File: config.mk
export PLATFORM = asap7
export DESIGN_NAME = drf_io_ports
export DESIGN_NICKNAME = d
export VERILOG_FILES = /design/src/rtl/drf_io_pkg.sv /design/src/rtl/drf_io_channel.sv /design/src/rtl/drf_io_ports.sv
export SDC_FILE = /design/constraint.sdc
export NUM_CORES = 1
export LEC_CHECK = 0
export BUFFER_PORTS_ARGS = -buffer_cell BUFx2_ASAP7_75t_R
export CAP_MARGIN = 20
export CORE_UTILIZATION = 25
export CORNER = TC
export CTS_CLUSTER_DIAMETER = 15
export DETAILED_ROUTE_END_ITERATION = 8
export SYNTH_ARGS = -nofsm -noshare
export SYNTH_HDL_FRONTEND = slang
export SYNTH_SLANG_ARGS = --single-unit
File: constraint.sdc
# times in ps, capacitances in fF
create_clock -name clk -period 335 [get_ports clk]
set_input_delay 16.75 -clock clk [delete_from_list [all_inputs] [get_ports clk]]
set_output_delay 16.75 -clock clk [all_outputs]
set_load 2 [all_outputs]
File: src/rtl/drf_io_pkg.sv
// +----------------------------------------------------------------------------+
// | drf_io_pkg : shared constants for the DRF memory-mapped I/O port block     |
// | Rev 1.0 : initial release                                                  |
// +----------------------------------------------------------------------------+
`default_nettype none

package drf_io_pkg;

  localparam int BUS_W = 8;

  typedef logic [1:0] reg_sel_t;

  localparam reg_sel_t REG_IN   = 2'd0;
  localparam reg_sel_t REG_OUT  = 2'd1;
  localparam reg_sel_t REG_TOG  = 2'd2;
  localparam reg_sel_t REG_STAT = 2'd3;

  localparam int STAT_CHG = 0;
  localparam int STAT_IE  = 1;

  function automatic logic [BUS_W-1:0] stat_byte(input logic chg, input logic ie);
    logic [BUS_W-1:0] v;
    v           = '0;
    v[STAT_CHG] = chg;
    v[STAT_IE]  = ie;
    return v;
  endfunction

endpackage

`default_nettype wire

File: src/rtl/drf_io_channel.sv
// +----------------------------------------------------------------------------+
// | drf_io_channel : one port - input synchroniser, OUT latch, CHG/IE status   |
// | Rev 1.0 : initial release                                                  |
// +----------------------------------------------------------------------------+
`default_nettype none

module drf_io_channel
  import drf_io_pkg::*;
#(
  parameter int PORT_WIDTH  = 4,
  parameter int SYNC_STAGES = 2
) (
  input  logic                  clk,
  input  logic                  rst,
  input  logic                  warm_done_i,
  input  logic                  wr_en_i,
  input  reg_sel_t              reg_sel_i,
  input  logic [PORT_WIDTH-1:0] wdata_i,
  input  logic                  stat_clr_i,
  input  logic                  stat_ie_i,
  input  logic [PORT_WIDTH-1:0] pin_i,
  output logic [PORT_WIDTH-1:0] in_o,
  output logic [PORT_WIDTH-1:0] out_o,
  output logic                  chg_o,
  output logic                  ie_o
);

  logic [PORT_WIDTH-1:0] sync_q [SYNC_STAGES];
  logic [PORT_WIDTH-1:0] prev_q;
  logic [PORT_WIDTH-1:0] out_q, out_d;
  logic                  chg_q, chg_d;
  logic                  ie_q, ie_d;
  logic                  chg_set;
  logic                  chg_clr;

  assign in_o  = sync_q[SYNC_STAGES-1];
  assign out_o = out_q;
  assign chg_o = chg_q;
  assign ie_o  = ie_q;

  always_ff @(posedge clk) begin
    if (rst) begin
      for (int i = 0; i < SYNC_STAGES; i++) sync_q[i] <= '0;
      prev_q <= '0;
    end else begin
      sync_q[0] <= pin_i;
      for (int i = 1; i < SYNC_STAGES; i++) sync_q[i] <= sync_q[i-1];
      prev_q <= sync_q[SYNC_STAGES-1];
    end
  end

  // A new change in the same cycle as a software clear keeps CHG set.
  assign chg_set = warm_done_i && (sync_q[SYNC_STAGES-1] != prev_q);
  assign chg_clr = wr_en_i && (reg_sel_i == REG_STAT) && stat_clr_i;

  always_comb begin
    out_d = out_q;
    ie_d  = ie_q;
    chg_d = chg_set | (chg_q & ~chg_clr);
    if (wr_en_i) begin
      case (reg_sel_i)
        REG_OUT:  out_d = wdata_i;
        REG_TOG:  out_d = out_q ^ wdata_i;
        REG_STAT: ie_d  = stat_ie_i;
        default:  ;
      endcase
    end
  end

  always_ff @(posedge clk) begin
    if (rst) begin
      out_q <= '0;
      chg_q <= 1'b0;
      ie_q  <= 1'b0;
    end else begin
      out_q <= out_d;
      chg_q <= chg_d;
      ie_q  <= ie_d;
    end
  end

endmodule

`default_nettype wire

File: src/rtl/drf_io_ports.sv
// +----------------------------------------------------------------------------+
// | drf_io_ports : NUM_PORTS memory-mapped I/O ports on the 8-bit DRF bus      |
// | Rev 1.0 : initial release                                                  |
// +----------------------------------------------------------------------------+
`default_nettype none

module drf_io_ports
  import drf_io_pkg::*;
#(
  parameter int         NUM_PORTS   = 4,
  parameter int         PORT_WIDTH  = 4,
  parameter int         SYNC_STAGES = 2,
  parameter logic [7:0] BASE_ADDR   = 8'hF0
) (
  input  logic                            clk,
  input  logic                            rst,
  input  logic [7:0]                      in_addr,
  input  logic [7:0]                      in_data,
  input  logic                            in_write_en,
  input  logic                            in_read_en,
  output logic [7:0]                      out_data,
  output logic                            out_data_valid,
  output logic                            out_hit,
  input  logic [NUM_PORTS*PORT_WIDTH-1:0] in_port,
  output logic [NUM_PORTS*PORT_WIDTH-1:0] out_port,
  output logic                            out_irq
);

  localparam int         WIN_END   = int'(BASE_ADDR) + 4 * NUM_PORTS;
  localparam logic [8:0] WIN_END_9 = 9'(WIN_END);
  localparam logic [2:0] WARM_LAST = 3'(SYNC_STAGES + 1);

  logic [7:0]            offset;
  logic [5:0]            port_idx;
  reg_sel_t              reg_sel;
  logic                  wr_acc;
  logic                  rd_acc;
  logic                  warm_done;
  logic [2:0]            warm_q, warm_d;
  logic [7:0]            rd_val;
  logic [7:0]            data_q;
  logic                  valid_q;
  logic                  irq_q;
  logic [NUM_PORTS-1:0]  chg_vec;
  logic [NUM_PORTS-1:0]  ie_vec;
  logic [PORT_WIDTH-1:0] in_val  [NUM_PORTS];
  logic [PORT_WIDTH-1:0] out_val [NUM_PORTS];

  assign offset   = in_addr - BASE_ADDR;
  assign port_idx = offset[7:2];
  assign reg_sel  = offset[1:0];
  assign out_hit  = ({1'b0, in_addr} >= {1'b0, BASE_ADDR}) && ({1'b0, in_addr} < WIN_END_9);

  // A simultaneous write wins; the read is dropped.
  assign wr_acc = out_hit && in_write_en;
  assign rd_acc = out_hit && in_read_en && !in_write_en;

  // Masks the reset-value to first-sample transition on every port.
  assign warm_done = (warm_q == WARM_LAST);
  assign warm_d    = warm_done ? warm_q : warm_q + 3'd1;

  always_ff @(posedge clk) begin
    if (rst) warm_q <= '0;
    else     warm_q <= warm_d;
  end

  for (genvar p = 0; p < NUM_PORTS; p++) begin : g_port
    drf_io_channel #(
      .PORT_WIDTH  (PORT_WIDTH),
      .SYNC_STAGES (SYNC_STAGES)
    ) u_channel (
      .clk         (clk),
      .rst         (rst),
      .warm_done_i (warm_done),
      .wr_en_i     (wr_acc && (port_idx == 6'(p))),
      .reg_sel_i   (reg_sel),
      .wdata_i     (in_data[PORT_WIDTH-1:0]),
      .stat_clr_i  (in_data[STAT_CHG]),
      .stat_ie_i   (in_data[STAT_IE]),
      .pin_i       (in_port[p*PORT_WIDTH +: PORT_WIDTH]),
      .in_o        (in_val[p]),
      .out_o       (out_val[p]),
      .chg_o       (chg_vec[p]),
      .ie_o        (ie_vec[p])
    );
    assign out_port[p*PORT_WIDTH +: PORT_WIDTH] = out_val[p];
  end

  always_comb begin
    rd_val = '0;
    for (int p = 0; p < NUM_PORTS; p++) begin
      if (port_idx == 6'(p)) begin
        case (reg_sel)
          REG_IN:   rd_val[PORT_WIDTH-1:0] = in_val[p];
          REG_OUT:  rd_val[PORT_WIDTH-1:0] = out_val[p];
          REG_STAT: rd_val = stat_byte(chg_vec[p], ie_vec[p]);
          default:  rd_val = '0;
        endcase
      end
    end
  end

  always_ff @(posedge clk) begin
    if (rst) begin
      data_q  <= '0;
      valid_q <= 1'b0;
      irq_q   <= 1'b0;
    end else begin
      valid_q <= rd_acc;
      if (rd_acc) data_q <= rd_val;
      irq_q <= |(chg_vec & ie_vec);
    end
  end

  assign out_data       = data_q;
  assign out_data_valid = valid_q;
  assign out_irq        = irq_q;

endmodule

`default_nettype wire
==> qor.yml, run 1 <==
drt:
  vias: 3717
  drt_iter0_drc: 89
  wire_per_inst_um: 1.77
  drc_errors: 0
  final_antenna_net_count: 0
  firstDrtPassIters: 3
  via_per_inst: 6.05
  wl_m2_um: 405
  routed-wl-m4_um: 80
  wirelength_um: 1090
  wl_m3_um: 546
placed_design:
  hpwl_um: 815
  port_buffers: 54
  finalWeightedCongestion: 0.530
critical_path:
  critPathCaptureType: "flop"
  ff2ff_path_depth: 5
  r2r-end: "out_data[1]$_SDFFE_PP0P_"
  rrSetupSlack_ps: 109
  required_ps: 396
  crit_chain: "INVx1 -> OA211x2 -> OA21x2 -> OR4x1 -> OA211x2"
  cp_slowest_cell: "DFFHQNx1"
  worst-setup-path-type: "reg -> reg"
  critical_path_arrival_ps: 286
  cp_common_cell: "OA211x2"
  cp_max_fo: 3
  max_stage_delay_ps: 65
  reg2reg_from: "g_port[3].u_channel.out_o[1]$_SDFFE_PP0P_"
  start_kind: "flop"
synthesis:
  yosysUniqueCellTypes: 29
  synthesis.area_um2: 54.6
  ys_ff_latch: 81
  ys_seq_area_share_pct: 43.2
  synth-async-reset-ratio_pct: 0
  synthFlopType: "DFFHQNx1"
  syn_area_per_cell_um2: 0.136
  synth_cells: 403
  ys.warnings.count: 1
power_and_ir_drop:
  leakage_nw: 56.9
  ir_worst_vdd_mv: 1.97
  fin_total_pwr_w: 0.000548
  p_per_area_nw_per_um2: 8420
worst_hold_path:
  hp-class: "in -> reg"
  holdPathStages: 4
  worstHoldStart: "in_write_en"
  holdPathEnd: "out_data_valid$_SDFF_PP0_"
timing:
  report.final.slew_viol_count: 0
  worstMarginPinSlew_ps: 201
  hold_violations: 0
  max_slew_margin_pct: 37.2
  clock.fmax_mhz: 4430
  rsz0062_at_grt: "no"
  finalSetupViolations: 0
  period_share_pct: 67.4
  clock_skew_ps: 3.81
  finalSetupTns_ps: 0
  period_needed_ps: 226
cts:
  cts_sinks: 81
  path_clk_slew_ps: 26
  root_buffer: "BUFx4"
  htreeDepth: 3
  cts.path.max_buffers: 2
  clkLatencyLatePin_ps: 65
  ctsResizeCount: 0
  numCtsBuffers: 9
  cts_tree: "built"
grt:
  grt_overflow: 0
  groute.usage.overall_pct: 4.83
  grt_first_pass_wirelength_um: 1700
  grt_max_degree: 49
  grt_pass1_vias: 3561
job:
  drv_cap: 0
floorplan:
  start_util_pct: 25.4
  fp-row-count: 54
  die-area_um2: 282
  ioPinCount: 63
  core_um2: 215
  die_height_um: 16.8
  die_x_um: 16.8
finish:
  drive_above_1_share_pct: 40.9
  multi_input_area_um2: 26.5
  ff_latch_area_um2: 23.6
  nNetsFinal: 537
  num-fill-cells: 1003
  n_antenna_cell: 0
  area_growth_pct: 19.1
outcome:
  status: "complete, no violations"
[worst max-delay path, delay by kind of cell, from the launching register on]
kind	cells	cell delay, ps
AOI/OAI and AO/OA	3	94
buffers and inverters	1	23
DFF	1	65
and+or+nand+nor	1	40
[power breakdown]
group / internal, W / switching, W
Combinational: 0.0000332 / 0.0000317
Clock: 0.0000788 / 0.000105
Sequential: 0.000292 / 0.00000646
Total: 0.000404 / 0.000144
[repair_timing]
action / CTS / global route
setup buffers: 0 / 0
hold buffers: 52 / 1
hold endpoints to repair: 35 / 1
[cell usage after synthesis, types with 2 or more instances]
cell type  number  share of area, %
AO32x1          2              0.43
OA211x2        12               2.6
BUFx2          14               1.9
NAND2x1        35               5.6
AND2x2         18               2.9
AND4x1         13               2.4
AO221x1         2              0.53
BUFx4f          3              0.64
BUFx12f         3               1.4
BUFx6f          3              0.80
XNOR2x2        16               4.7
NOR2x1         51               8.2
BUFx3           5              0.80
INVx1          32               2.6
OA21x2         25               4.7
OR4x1           2              0.37
AO21x1         41               6.6
OAI22x1         2              0.53
DFFHQNx1       81                43
AND3x1         11               1.8
AND3x4          3               1.1
AOI21x1        22               4.7
[state kept, by name (all words and copies together) (netlist names)]
register,count
g_port.u_channel.sync_q,32
out_data,4
g_port.u_channel.chg_o,4
g_port.u_channel.prev_q,16
out_irq,1
g_port.u_channel.out_o,16
g_port.u_channel.ie_o,4
out_data_valid,1
warm_q,3
[per-stage QoR]
| stage | hold WS [ps] | cells | util, % | instance area, µm² | setup slack [ps] |
|---|---|---|---|---|---|
| 2_1_floorplan | 22.8 | 406 | - | 54.8 | 124 |
| 3_3_place_gp | 39.3 | 545 | 27.6 | 59.3 | 81.4 |
| 3_5_place_dp | 39.4 | 545 | 27.6 | 59.3 | 78.8 |
| 4_1_cts | 0.0476 | 613 | 30.2 | 65.0 | 108 |
| 5_1_grt | 2.58 | 614 | 30.3 | 65.1 | 102 |
| 6_report | 4.05 | 614 | 30.3 | 65.1 | 109 |
[cell families after synthesis]
family,count (synthesis),synth area share (%)
and+or+nand+nor,137,23.5
xor gates and xnor gates,17,4.99
buffers and inverters,61,8.25
DFF,81,43.2
other,1,0.0801
AOI/OAI and AO/OA,106,20.0
[placed cells by master, fill, tap and decap left out, drive strengths merged]
master,synthesis,layout
XOR2,1,1
OR2,1,1
XNOR2,16,16
AND3,14,14
NAND3,1,1
OAI22,2,2
INV,33,36
AND4,13,13
DFFHQN,81,81
AOI21,22,22
AO21,41,41
AND2,19,19
AO32,2,2
OR4,2,2
OA211,12,12
AO221,2,2
CKINVDC,0,1
NAND2,35,35
NOR2,51,51
OA21,25,25
OR3,1,1
BUF,28,124
TIELO,1,4
[final cells by class]
type	count	area share [%]
clock inverter	4	0.919
tap	108	4.84
tie	4	0.269
inverter	33	2.26
sequential	81	36.3
timing repair buffer	112	12.7
multi-input combinational	260	40.7
clock buffer	12	2.08
[worst max-delay path by stage]
stage / slack [ps] / endpoint / start / cells past startpoint
floorplan: 124 / out_data[0]$_SDFFE_PP0P_ / g_port[1].u_channel.out_o[0]$_SDFFE_PP0P_ / 5
global placement: 81 / g_port[1].u_channel.out_o[3]$_SDFFE_PP0P_ / in_addr[0] / 6
detailed placement: 79 / g_port[3].u_channel.out_o[2]$_SDFFE_PP0P_ / in_addr[0] / 6
CTS: 108 / out_data[1]$_SDFFE_PP0P_ / g_port[3].u_channel.out_o[1]$_SDFFE_PP0P_ / 5
global route: 102 / out_data[1]$_SDFFE_PP0P_ / g_port[3].u_channel.out_o[1]$_SDFFE_PP0P_ / 5
finish: 109 / out_data[1]$_SDFFE_PP0P_ / g_port[3].u_channel.out_o[1]$_SDFFE_PP0P_ / 5
[routing by layer]
metal | vias to the layer above | part of all wire [%] | track usage [%]
M7 | - | 0 | 0
M6 | 0 | 0 | 0
M5 | 0 | 4.9 | 2.13
M4 | 49 | 7.4 | 1.89
M3 | 164 | 50 | 9.87
M2 | 1989 | 37 | 9.71
M1 | 1515 | - | -
Note: power is estimated with default switching activity, not from simulation.
==> inputs of run 2 (changes only) <==
==> constraint.sdc (replaced) <==
# times in ps, capacitances in fF
create_clock -name clk -period 230 [get_ports clk]
set_input_delay 11.5 -clock clk [delete_from_list [all_inputs] [get_ports clk]]
set_output_delay 11.5 -clock clk [all_outputs]
set_load 2 [all_outputs]
==> qor.yml, run 2 (synthesis gave the netlist of run 1 again) <==
worst_hold_path:
  hp-class: "in -> reg"
power_and_ir_drop:
  power.internal_w: 0.000612  # +51%
  leakage_nw: 61.2  # +7.7%
  p_per_area_nw_per_um2: 12400  # +47%
  switching_share_pct: 26.4  # +0.19 points
  ir_worst_vdd_mv: 3.80  # +93%
  p_clk_share_pct: 35.9  # +2.2 points
  seq_power_share_pct: 52.3  # -2.2 points
  p_sw_w: 0.000220  # +53%
  power_frac_comb_pct: 11.8  # about the same
grt:
  grt_overflow: 0  # unchanged
  grt_max_degree: 49  # unchanged
  groute.usage.overall_pct: 4.86  # +0.031 points
  grt_pass1_vias: 3705  # +4.0%
  grt_first_pass_wirelength_um: 1730  # +1.5%
floorplan:
  fp-row-count: 54  # unchanged
  die-area_um2: 282  # unchanged
  core_um2: 215  # unchanged
  die_x_um: 16.8  # unchanged
  start_util_pct: 25.4  # unchanged
  die_height_um: 16.8  # unchanged
  ioPinCount: 63  # unchanged
critical_path:
  worst-setup-path-type: "reg -> reg"
  critPathCaptureType: "flop"
  ff2ff_path_depth: 5  # unchanged
  reg2reg_from: "g_port[2].u_channel.out_o[1]$_SDFFE_PP0P_"
  required_ps: 292  # -103 ps
  critical_path_arrival_ps: 286  # about the same
  crit_path_end: "out_data[1]$_SDFFE_PP0P_"
  start_kind: "flop"
  cp_max_fo: 3  # unchanged
  critPathLaunch: "g_port[2].u_channel.out_o[1]$_SDFFE_PP0P_"
  r2r-end: "out_data[1]$_SDFFE_PP0P_"
  rrSetupSlack_ps: 6  # -103 ps
drt:
  firstDrtPassIters: 4  # +1
  drc_errors: 0  # unchanged
  wire_per_inst_um: 1.73  # -2.2%
  drt_iter0_drc: 65  # -27%
  final_antenna_net_count: 0  # unchanged
  via_per_inst: 5.91  # -2.4%
  vias: 3728  # +0.30%
  wirelength_um: 1090  # +0.46%
placed_design:
  hpwl_um: 847  # +4.0%
  dp_slack_ps: -1.12  # -79.9 ps
  dp.cells: 562  # +3.1%
  port_buffers: 54  # unchanged
  finalWeightedCongestion: 0.536  # +1.2%
timing:
  period_needed_ps: 224  # -2.32 ps
  worst_slack_ps: 6.47  # -103 ps
  rsz0062_at_grt: "no"
  finalSetupViolations: 0  # unchanged
  report.final.slew_viol_count: 0  # unchanged
  hold_violations: 0  # unchanged
  clock.fmax_mhz: 4470  # +1.0%
  max_slew_margin_pct: 66.9  # +30 points
  period_share_pct: 97.2  # +30 points
  worstMarginPinSlew_ps: 106  # -95.0 ps
  clock_skew_ps: 4.05  # +0.236 ps
  finalSetupTns_ps: 0  # unchanged
cts:
  numCtsBuffers: 9  # unchanged
  cts_sinks: 81  # unchanged
  cts.path.max_buffers: 2  # unchanged
  root_buffer: "BUFx4"
  htreeDepth: 3  # unchanged
  path_clk_slew_ps: 28  # about the same
  cts_tree: "built"
  clkLatencyLatePin_ps: 65  # about the same
finish:
  final_common_cell: "BUFx2"
  drive_above_1_share_pct: 42.8  # +1.9 points
  final_util_pct: 31.2  # +0.97 points
  layout_common_cells: "BUFx2 (107), DFFHQNx1 (81), NOR2x1 (51)"
  num-fill-cells: 992  # -1.1%
  nNetsFinal: 554  # +3.2%
  final_cells: 631  # +2.8%
  largest_register_ffs: 32  # unchanged
  n_antenna_cell: 0  # unchanged
  area_growth_pct: 22.9
  regMostFlops: "g_port.u_channel.sync_q"
outcome:
  status: "complete, no violations"
job:
  drv_cap: 0  # unchanged
## run 2: power groups by stage
stage | Clock [W] | Combinational (W) | Sequential [W]
after floorplan | 0 | 0.0000697 | 0.000451
after global placement | 0 | 0.0000825 | 0.000452
after detailed placement | 0 | 0.0000834 | 0.000452
after CTS | 0.000304 | 0.0000985 | 0.000435
after global routing | 0.000315 | 0.000103 | 0.000435
final | 0.000299 | 0.0000981 | 0.000435
## run 2: critical path: stages, from the launching register on
cell and delay (ps):
DFFHQNx1 66, INVx1 20, OA211x2 36, OA21x2 25, OR4x1 39, OA211x2 33
## run 2: layer usage
metal	share of wire [%]	track usage (%)	routed length, µm	vias to the layer above
M7	0	0	0	-
M6	0	0	0	0
M5	3.4	1.93	37	0
M4	7.3	1.97	80	46
M3	51	10.2	556	153
M2	38	9.62	415	1980
M1	-	-	-	1549
## run 2: stage by stage
| stage | instance area, µm² | hold WS (ps) | power [W] |
|---|---|---|---|
| 2_1_floorplan | 54.8 | 17.5 | 0.000521 |
| 3_5_place_dp | 61.1 | 34.3 | 0.000536 |
| 5_1_grt | 67.2 | 0.574 | 0.000854 |
| 3_3_place_gp | 61.1 | 34.2 | 0.000535 |
| 4_1_cts | 67.2 | 0.699 | 0.000837 |
| 6_report | 67.2 | 2.54 | 0.000831 |
## run 2: how the worst min path moves through the flow
stage | to | start | cells after the start | slack [ps]
2_1_floorplan | g_port[0].u_channel.sync_q[0][0]$_SDFF_PP0_ | in_port[0] | 1 | 18
3_3_place_gp | g_port[1].u_channel.sync_q[0][1]$_SDFF_PP0_ | in_port[5] | 2 | 34
3_5_place_dp | g_port[2].u_channel.sync_q[0][2]$_SDFF_PP0_ | in_port[10] | 2 | 34
4_1_cts | out_data_valid$_SDFF_PP0_ | in_read_en | 4 | 0.7
5_1_grt | out_data_valid$_SDFF_PP0_ | in_read_en | 4 | 0.6
6_report | out_data_valid$_SDFF_PP0_ | in_read_en | 4 | 3
## run 2: repair_timing
action,CTS,global route
hold buffers,53,0
hold endpoints to repair,39,0
endpoints found under the setup margin,0,0
setup buffers,0,0
gates resized for setup,0,0
## run 2: final cells by class
type                    count  area [µm²]  share of cell area [%]
well taps                 108        3.15                    4.69
inverters                  33        1.47                    2.19
repair buffers            129        10.1                    15.0
clock buffers              11        1.47                    2.19
clock inverters             5       0.729                    1.09
tie cells                   4       0.175                   0.261
multi-input cells         260        26.5                    39.4
flip-flops and latches     81        23.6                    35.2
==> inputs of run 3 (changes only) <==
==> constraint.sdc (replaced) <==
# times in ps, capacitances in fF
create_clock -name clk -period 240 [get_ports clk]
set_input_delay 12 -clock clk [delete_from_list [all_inputs] [get_ports clk]]
set_output_delay 12 -clock clk [all_outputs]
set_load 2 [all_outputs]
==> qor.yml, run 3 (synthesis gave the netlist of run 1 again) <==
critical_path:
  critPathCaptureType: "flop"
  cp_max_fo: 3  # unchanged
  start_kind: "flop"
  reg2reg_from: "g_port[3].u_channel.out_o[0]$_SDFFE_PP0P_"
  cp_common_cell: "OA211x2"
  rrSetupSlack_ps: 14  # +7 ps
  crit_path_end: "out_data[0]$_SDFFE_PP0P_"
  max_stage_delay_ps: 66  # about the same
  cp_slowest_cell: "DFFHQNx1"
  worst-setup-path-type: "reg -> reg"
  critPathTopFamily: "compound AO/OA/AOI/OAI gates"
  path_buf_inv: 1  # unchanged
  crit_chain: "INVx1 -> OA211x2 -> OA21x2 -> OR4x1 -> OA211x2"
  required_ps: 303  # +11 ps
  cp.depth: 5  # unchanged
  critical_path_arrival_ps: 289  # +4 ps
  ff2ff_path_depth: 5  # unchanged
  r2r-end: "out_data[0]$_SDFFE_PP0P_"
  critPathLaunch: "g_port[3].u_channel.out_o[0]$_SDFFE_PP0P_"
placed_design:
  hpwl_um: 843  # -0.53%
  port_buffers: 54  # unchanged
  finalWeightedCongestion: 0.528  # -1.6%
outcome:
  status: "complete, no violations"
drt:
  final_antenna_net_count: 0  # unchanged
  via_per_inst: 5.96  # +0.86%
  drc_errors: 0  # unchanged
  wirelength_um: 1100  # +0.83%
  wire_per_inst_um: 1.74  # +0.83%
  drt_iter0_drc: 54  # -17%
  firstDrtPassIters: 4  # unchanged
  vias: 3760  # +0.86%
timing:
  period_needed_ps: 226  # +2.92 ps
  period_share_pct: 94.4  # -2.8 points
  report.final.slew_viol_count: 0  # unchanged
  finalSetupTns_ps: 0  # unchanged
  max_slew_margin_pct: 76.2  # +9.3 points
  finalSetupViolations: 0  # unchanged
  hold_violations: 0  # unchanged
  worstMarginPinSlew_ps: 76.2  # -29.8 ps
  rsz0062_at_grt: "no"
  clock.fmax_mhz: 4420  # -1.3%
  clock_skew_ps: 4.78  # +0.736 ps
cts:
  cts.path.max_buffers: 2  # unchanged
  root_buffer: "BUFx4"
  cts_tree: "built"
  cts_sinks: 81  # unchanged
  path_clk_slew_ps: 28  # about the same
  postCtsSetupRepairBufs: 0  # unchanged
  numCtsBuffers: 9  # unchanged
  htreeDepth: 3  # unchanged
  clkLatencyLatePin_ps: 66  # about the same
finish:
  area_growth_pct: 22.2
  final_common_cell: "BUFx2"
  n_antenna_cell: 0  # unchanged
  drive_above_1_share_pct: 42.8  # unchanged
  layout_common_cells: "BUFx2 (110), DFFHQNx1 (81), NOR2x1 (51)"
  largest_register_ffs: 32  # unchanged
  final_util_pct: 31.0  # -0.20 points
  regMostFlops: "g_port.u_channel.sync_q"
  nNetsFinal: 554  # unchanged
job:
  drv_cap: 0  # unchanged
power_and_ir_drop:
  switching_share_pct: 27.1  # +0.69 points
  power_frac_comb_pct: 12.2  # +0.4 points
  p_per_area_nw_per_um2: 11600  # -6.5%
  ir_worst_vdd_mv: 3.08  # -19%
  power.internal_w: 0.000563  # -8.0%
  p_clk_share_pct: 33.9  # -2.0 points
  p_sw_w: 0.000209  # -4.7%
  seq_power_share_pct: 53.9  # +1.6 points
  leakage_nw: 60.1  # -1.8%
grt:
  groute.usage.overall_pct: 5.05  # +0.19 points
  grt_max_degree: 32  # -35%
  grt_pass1_vias: 3883  # +4.8%
  grt_first_pass_wirelength_um: 1800  # +4.3%
  grt_overflow: 0  # unchanged
floorplan:
  die-area_um2: 282  # unchanged
  die_height_um: 16.8  # unchanged
  die_x_um: 16.8  # unchanged
  start_util_pct: 25.4  # unchanged
  core_um2: 215  # unchanged
  fp-row-count: 54  # unchanged
  ioPinCount: 63  # unchanged
worst_hold_path:
  hp-class: "in -> reg"
run 3: repair_timing:
action                                 CTS  global route
endpoints found under the hold margin   56             0
resized for setup                        0             0
hold buffers                            56             0
run 3: stage by stage:
stage               worst slack [ps]  std cells  power, W  hold slack (ps)  area [µm²]
CTS                             14.5        631  0.000777            0.586        66.7
global placement                10.2        559  0.000512             34.7        60.7
detailed placement              7.79        559  0.000513             34.7        60.7
floorplan                       28.9        406  0.000499             18.0        54.8
global route                    8.69        631  0.000796           0.0699        66.7
finish                          13.5        631  0.000772             1.99        66.7
run 3: power groups by stage:
stage	clock, W	sequential [W]	combinational (W)
after floorplan	0	0.000432	0.0000668
after global placement	0	0.000433	0.0000784
final	0.000262	0.000417	0.0000939
after detailed placement	0	0.000434	0.0000790
after CTS	0.000266	0.000417	0.0000942
after global routing	0.000280	0.000417	0.0000991
run 3: worst min-delay path by stage:
stage,from,endpoint,slack (ps),cells after the start
after global placement,in_port[7],g_port[1].u_channel.sync_q[0][3]$_SDFF_PP0_,35,2
after CTS,in_data[2],g_port[2].u_channel.out_o[2]$_SDFFE_PP0P_,0.6,4
after floorplan,in_port[0],g_port[0].u_channel.sync_q[0][0]$_SDFF_PP0_,18,1
after global routing,in_data[2],g_port[2].u_channel.out_o[2]$_SDFFE_PP0P_,0.07,4
final,in_read_en,out_data_valid$_SDFF_PP0_,2,4
after detailed placement,in_port[5],g_port[1].u_channel.sync_q[0][1]$_SDFF_PP0_,35,2
run 3: area by class of cell:
cell class              instances  area (µm²)
clock inverters                 5       0.758
fillers                      1018         148
multi-input cells             260        26.5
well taps                     108        3.15
flip-flops and latches         81        23.6
tie cells                       4       0.175
inverters                      33        1.47
clock buffers                  11        1.24
repair buffers                129        9.86
run 3: worst reg2reg max path, stage by stage, from the launching register on:
cell and delay [ps]:
DFFHQNx1 66, INVx1 25, OA211x2 37, OA21x2 25, OR4x1 39, OA211x2 33
run 3: per-layer routing:
layer | routed length [µm] | part of all wire, % | track usage (%)
M7 | 0 | 0 | 0
M6 | 0 | 0 | 0
M5 | 39 | 3.5 | 1.70
M4 | 84 | 7.6 | 2.24
M3 | 567 | 52 | 10.8
M2 | 407 | 37 | 9.76
